--- config.mk ---
export PLATFORM = ihp-sg13g2
export DESIGN_NAME = mem_arbiter_nm
export DESIGN_NICKNAME = d
export VERILOG_FILES = /design/src/rtl/mem_arbiter_nm.sv
export SDC_FILE = /design/constraint.sdc
export NUM_CORES = 1
export LEC_CHECK = 0
export BUFFER_PORTS_ARGS = -buffer_cell sg13g2_buf_4
export CORE_ASPECT_RATIO = 1.2
export CORE_MARGIN = 22
export CORE_UTILIZATION = 25
export CTS_CLUSTER_DIAMETER = 60
export DETAILED_ROUTE_END_ITERATION = 7
export PLACE_DENSITY = 0.83
export SLEW_MARGIN = 20
export SYNTH_ARGS = -nofsm -noshare
export SYNTH_HDL_FRONTEND = slang
export SYNTH_SLANG_ARGS = --single-unit
--- constraint.sdc ---
create_clock -name clk -period 1.4 [get_ports clk]
set_input_delay 0.28 -clock clk [delete_from_list [all_inputs] [get_ports clk]]
set_output_delay 0.28 -clock clk [all_outputs]
set_load 0.02 [all_outputs]
--- src/rtl/mem_arbiter_nm.sv ---
// N-master arbiter onto one single-port synchronous RAM with 1-cycle read latency.
// Round-robin or fixed-priority selection, per-master grant mask, registered read return.
module mem_arbiter_nm #(
  parameter int unsigned NM        = 2,
  parameter int unsigned DW        = 32,
  parameter int unsigned AW        = 32,
  parameter int unsigned PRIO_MODE = 0
) (
  input  logic                 clk,
  input  logic                 rst,
  input  logic [NM-1:0]        m_req,
  input  logic [NM-1:0]        m_we,
  input  logic [NM*DW/8-1:0]   m_wstrb,
  input  logic [NM*AW-1:0]     m_addr,
  input  logic [NM*DW-1:0]     m_wdata,
  input  logic [NM-1:0]        m_mask,
  output logic [NM-1:0]        m_gnt,
  output logic [NM-1:0]        m_rvalid,
  output logic [DW-1:0]        m_rdata,
  output logic                 s_ren,
  output logic [DW/8-1:0]      s_wen,
  output logic [AW-1:0]        s_addr,
  output logic [DW-1:0]        s_wdata,
  input  logic [DW-1:0]        s_rdata
);

  localparam int unsigned BW = DW / 8;
  localparam int unsigned PW = (NM > 1) ? $clog2(NM) : 1;

  logic [NM-1:0] eligible;
  logic [PW-1:0] rr_ptr;
  logic [PW-1:0] gnt_idx;
  logic          gnt_vld;
  logic [PW-1:0] rd_owner;
  logic          rd_pend;

  assign eligible = m_req & ~m_mask;

  // Search eligible masters starting at rr_ptr (or at 0 in fixed-priority mode).
  always_comb begin : arb
    int unsigned idx;
    idx     = 0;
    gnt_idx = '0;
    gnt_vld = 1'b0;
    for (int unsigned off = 0; off < NM; off++) begin
      if (PRIO_MODE == 1) begin
        idx = off;
      end else begin
        idx = 32'(rr_ptr) + off;
        if (idx >= NM) idx = idx - NM;
      end
      if (!gnt_vld && eligible[PW'(idx)]) begin
        gnt_vld = 1'b1;
        gnt_idx = PW'(idx);
      end
    end
  end

  always_comb begin : gnt_dec
    m_gnt = '0;
    if (gnt_vld) m_gnt[gnt_idx] = 1'b1;
  end

  // Granted master drives the RAM port in the same cycle; idle port is all zeros.
  always_comb begin : ram_mux
    s_ren   = 1'b0;
    s_wen   = '0;
    s_addr  = '0;
    s_wdata = '0;
    if (gnt_vld) begin
      s_ren   = ~m_we[gnt_idx];
      s_wen   = m_wstrb[32'(gnt_idx)*BW +: BW] & {BW{m_we[gnt_idx]}};
      s_addr  = m_addr[32'(gnt_idx)*AW +: AW];
      s_wdata = m_wdata[32'(gnt_idx)*DW +: DW];
    end
  end

  always_ff @(posedge clk or posedge rst) begin : seq
    if (rst) begin
      rr_ptr   <= '0;
      rd_pend  <= 1'b0;
      rd_owner <= '0;
    end else begin
      rd_pend <= s_ren;
      if (s_ren) rd_owner <= gnt_idx;
      if (PRIO_MODE == 0 && gnt_vld)
        rr_ptr <= (gnt_idx == PW'(NM - 1)) ? '0 : gnt_idx + PW'(1);
    end
  end

  // Return path: owner decode of the pending read, data straight from the RAM.
  always_comb begin : rsp
    m_rvalid = '0;
    if (rd_pend) m_rvalid[rd_owner] = 1'b1;
  end

  assign m_rdata = s_rdata;

endmodule

After elaboration in Yosys (flattened, before gate mapping)

Cells that the tools add are included.

Flip-flop bits (word level): 3
Bits in latches: 0
RAM bits: 0
Bits in read-only memories: 0
Input bits: 176
Output and inout port bits: 105
Word-level logic and storage cells: 49
Memories kept: 0

$add $sub $neg: 4
Multiply operators: 0
Divide/modulo/power cells: 0
Magnitude comparators: 8
Equal/unequal tests: 0
Shift-type cells: 3
Muxes and demuxes: 23
Bitwise logic cells: 4
Reduce and logical (&&, ||, !) cells: 4

Operators with widths:

| kind                                                                   | count |
|---|---|
| 64-bit by 7-bit variable part select with 32-bit output                | 2 |
| 32-bit 2-to-1 mux                                                      | 2 |
| 1-bit 2-to-1 mux                                                       | 16 |
| 1-bit by 2-bit < comparator with 1-bit output (second input constant)  | 4 |
| 8-bit by 4-bit variable part select with 4-bit output                  | 1 |
| 4-bit AND                                                              | 1 |
| 2-bit 2-to-1 mux                                                       | 2 |
| 4-bit 2-to-1 mux                                                       | 1 |
| 1-bit logical AND                                                      | 3 |
| 1-bit by 1-bit adder with 2-bit output (second input constant)         | 1 |
| 2-bit AND                                                              | 1 |
| 1-bit demux with 1-bit select                                          | 2 |
| 1-bit >= comparator (second input constant)                            | 2 |
| 1-bit by 2-bit >= comparator with 1-bit output (second input constant) | 1 |
| 2-bit >= comparator (second input constant)                            | 1 |
| 2-bit NOT                                                              | 1 |
| 1-bit subtractor (second input constant)                               | 2 |
| 1-bit adder (second input constant)                                    | 1 |
| 1-bit logical NOT                                                      | 1 |
| 1-bit NOT                                                              | 1 |

Logic depth before layout (Yosys ltp)

Word-level depth: 13
Mapped depth: 7
Gate-level depth less buffers: 5

Worst setup path after synthesis

OpenSTA, ideal clock, no wires.

Kind: input -> output
From: in m_mask[1]
To: out s_addr[0]
Data arrival time: 941 ps
Data required time: 1,120 ps
Setup slack: 179 ps
Stages on the path: 7
Buffers on the path: 2
Cells stage by stage: nand2b_1 -> o21ai_1 -> inv_2 -> buf_4 -> buf_4 -> a22oi_1 -> inv_1

Cells in the longest elaborated chain, start to end: 10
Elaborated cells on any way between the ends: 14
Those cells by class: shift: 1; mux: 9; bitwise: 2; reduce/logical: 2

RTL lines:

| what                                                    | line | source |
|---|---|---|
| start: declaration                                      | 16   | `input logic [NM-1:0] m_mask,` |
| 2-bit NOT (*)                                           | 37   | `assign eligible = m_req & ~m_mask;` |
| 2-bit AND (*)                                           | 37   |  |
| 1-bit 2-to-1 mux (implied by the code) (2 in a row)     | 52   | `if (!gnt_vld && eligible[PW'(idx)]) begin` |
| 1-bit 2-to-1 mux                                        | 52   |  |
| 1-bit logical NOT                                       | 52   |  |
| 1-bit logical AND                                       | 52   |  |
| 1-bit 2-to-1 mux                                        | 52   |  |
| 64-bit by 7-bit variable part select with 32-bit output | 73   | `s_addr = m_addr[32'(gnt_idx)*AW +: AW];` |
| 32-bit 2-to-1 mux (*)                                   | 70   | `if (gnt_vld) begin` |
| end: declaration                                        | 22   | `output logic [AW-1:0] s_addr,` |

Every way passes the cells marked *; elsewhere a longest branch is shown, timed or not. The select of a mux whose other input is x is not followed.

Worst setup path after layout

From: in m_mask[1]
To: out s_wdata[19]

Cells in the longest elaborated chain, start to end: 10
Elaborated cells on any way between the ends: 14
Those cells by class: shift: 1; mux: 9; bitwise: 2; reduce/logical: 2

RTL lines:

| what                                                    | line | source |
|---|---|---|
| 2-bit NOT (*)                                           | 37   |  |
| 2-bit AND (*)                                           | 37   |  |
| 1-bit 2-to-1 mux (implied by the code) (2 in a row)     | 52   |  |
| 1-bit 2-to-1 mux                                        | 52   |  |
| 1-bit logical NOT                                       | 52   |  |
| 1-bit logical AND                                       | 52   |  |
| 1-bit 2-to-1 mux                                        | 52   |  |
| 64-bit by 7-bit variable part select with 32-bit output | 74   | `s_wdata = m_wdata[32'(gnt_idx)*DW +: DW];` |
| 32-bit 2-to-1 mux (*)                                   | 70   |  |
| end: declaration                                        | 23   | `output logic [DW-1:0] s_wdata,` |

Marked as above.

==> impl_metrics.py <==
metrics = {
    "critical_path": {
        "critical_path_arrival_ns": 1.11,
        "path_class": "in2out",
        "critPathCaptureType": "output pin",
        "cp_max_fo": 8,
        "reg2reg_to": "rd_pend",
        "required_ns": 1.12,
        "critPathLaunchType": "input port",
        "rrSetupSlack_ns": 0.62,
        "worstReg2RegStart": "rr_ptr",
        "rr_worst_depth": 5,
    },
    "pwr": {
        "pwr_density_cell_mw_per_mm2": 182,
        "irDropWorstVdd_mv": 1.11,
        "total_leakage_power_uw": 0.183,
    },
    "timing": {
        "rsz0062_at_grt": "true",
        "timing.final.crit_share": 0.994,
        "max_freq_mhz": 719,
        "fin_skew_ns": 0.000489,
        "max_slew_margin": 0.947,
        "setup_violations": 0,
        "min_period_ns": 1.39,
        "fanout_violations": 0,
        "finalMaxSlewViolations": 0,
        "finalHoldViolCount": 0,
        "worst_pin_slew_ns": 0.132,
        "setup_tns_ns": 0,
    },
    "yosys": {
        "synthTopCellsByArea": "a22oi_1 (39%), inv_1 (20%), buf_1 (18%)",
        "synth_commonest_cells": "inv_1 (66), a22oi_1 (64), buf_1 (44), nand3_1 (8), nand2_1 (5)",
        "ys_chip_area_mm2": 0.00178,
        "yosys.area.top_type_share": 0.389,
        "syn_avg_cell_area_um2": 8.67,
        "synthCells": 206,
        "ys_ff_latch": 3,
        "yosysMostFrequentCell": "inv_1",
        "synth_seq_area_share": 0.0824,
        "yosys.cell_types.count": 14,
        "syn_area_mm2": 0.00179,
        "synth_largest_area_cell": "a22oi_1",
        "ys_warn_count": 1,
        "synthesis.nets": 382,
        "synth-main-ff-cell": "dfrbpq_1",
    },
    "clock_tree": {
        "cts_hold_buf": 0,
        "cts_tree": "done",
        "cts_buffers": 3,
        "clk_pin_slew_ns": 0.03,
        "clk_path_buf_depth": 2,
        "htreeDepth": 1,
        "clockRootBuffer": "buf_4",
        "clock_latency_ns": 0.15,
        "clock_sinks": 3,
    },
    "floorplanning": {
        "n_tap_cell": 0,
        "core_mm2": 0.00697,
        "initial_utilization": 0.256,
        "num_io_pins": 281,
        "die_w_um": 121,
        "die_y_um": 137,
        "rows": 24,
        "die-area_mm2": 0.0165,
    },
    "worst_hold_path": {
        "hold_depth": 3,
        "min-delay-start": "m_req[0]",
        "hold_end": "rr_ptr",
        "hp-class": "in2reg",
    },
    "place": {
        "dp_hpwl_um": 11400,
        "dp.cells": 401,
        "portBuffers": 216,
        "gp_routability_congestion": 0.616,
    },
    "drt": {
        "wl_per_cell_um": 30.2,
        "vias": 2016,
        "drt_iter0_drc": 73,
        "drc": 0,
        "wl_um": 12300,
        "drt-vias-per-instance": 4.93,
        "drt_pass1_iterations": 4,
        "drtAntennaViolNets": 0,
    },
    "grt": {
        "track_usage": 0.0982,
        "grt_overflow": 0,
        "grt_max_degree": 9,
        "grt_pass1_vias": 2066,
        "antenna_found_initial": 0,
        "grt_pass1_wl_um": 16800,
    },
    "finish": {
        "final_layout_size_suffix_gt1_frac": 0.601,
        "num-nets-final": 586,
        "final_cells": 409,
        "synthToLayoutAreaGrowth_pct": 189,
        "diodes": 0,
    },
    "run_status": {
        "status": "complete, no violations",
    },
    "run": {
        "maxCapViolations": 0,
    },
}
==> logic make-up (layout without fill, tap and decap cells) <==
family	after synthesis	count (layout)	share of synthesized area
buffers and inverters	115	318	0.411
AO/OA/AOI/OAI	69	69	0.415
AND/OR/NAND/NOR	19	19	0.0916
flip-flops	3	3	0.0824
==> metrics by stage <==
step           hold WS [ns]  power, uW  setup WS [ns]  utilization  instance area [um2]
3_3_place_gp          0.302        782         0.0282        0.696                 4850
2_1_floorplan         0.282        388          0.179            -                 1790
5_1_grt               0.329        989        -0.0601        0.740                 5150
6_report              0.313        939        0.00886        0.740                 5150
4_1_cts               0.309        904       -0.00410        0.704                 4900
3_5_place_dp          0.308        792       -0.00862        0.696                 4850
==> cell type report <==
type / instances / area (um2)
inverter: 67 / 367
multi-input combinational: 88 / 916
timing repair buffer: 247 / 3680
sequential: 3 / 147
clock inverter: 1 / 5.44
fill: 340 / 1810
clock buffer: 3 / 43.5
==> critical path: stages <==
cell	delay, ns
buf_4	0.06
nand2b_1	0.10
o21ai_1	0.14
inv_2	0.11
buf_8	0.11
buf_4	0.09
a22oi_1	0.08
inv_1	0.05
buf_4	0.09
==> what timing repair did <==
action / in CTS / in global routing
endpoints found under the setup margin: 5 / 57
resized for setup: 2 / 24
pin swaps: 0 / 53
setup buffers: 0 / 4
==> layer usage <==
metal   wire (um)  track usage
Metal2       6630        0.252
Metal3       5300        0.149
Metal5          0            0
Metal4        410      0.00536
==> placed cells by master, fill, tap and decap left out, drive strengths merged <==
cell / n
buf: 250
inv: 68
a22oi: 64
nand3: 8
nand2: 5
nand2b: 3
o21ai: 3
dfrbpq: 3
a21oi: 2
nor2b: 2
and2: 1
==> how the worst max path moves through the flow <==
stage,depth (start not counted),start,end,slack (ns)
floorplan,7,m_mask[1],s_addr[0],0.18
global placement,9,m_req[0],s_wdata[14],0.03
detailed placement,8,m_req[0],s_wdata[25],-0.009
CTS,9,m_req[0],s_wdata[14],-0.004
global route,9,m_mask[1],s_wdata[25],-0.06
finish,9,m_mask[1],s_wdata[19],0.009
==> flip-flops by register name (all words and copies together), names as in the netlist <==
register	count
rd_owner	1
rd_pend	1
rr_ptr	1
==> where the power goes <==
group	internal, uW	switching [uW]	total, uW
logic	426	272	698
clock network	79.8	29.2	109
registers	128	3.40	132
No activity file was read; power rests on OpenSTA's default activity.
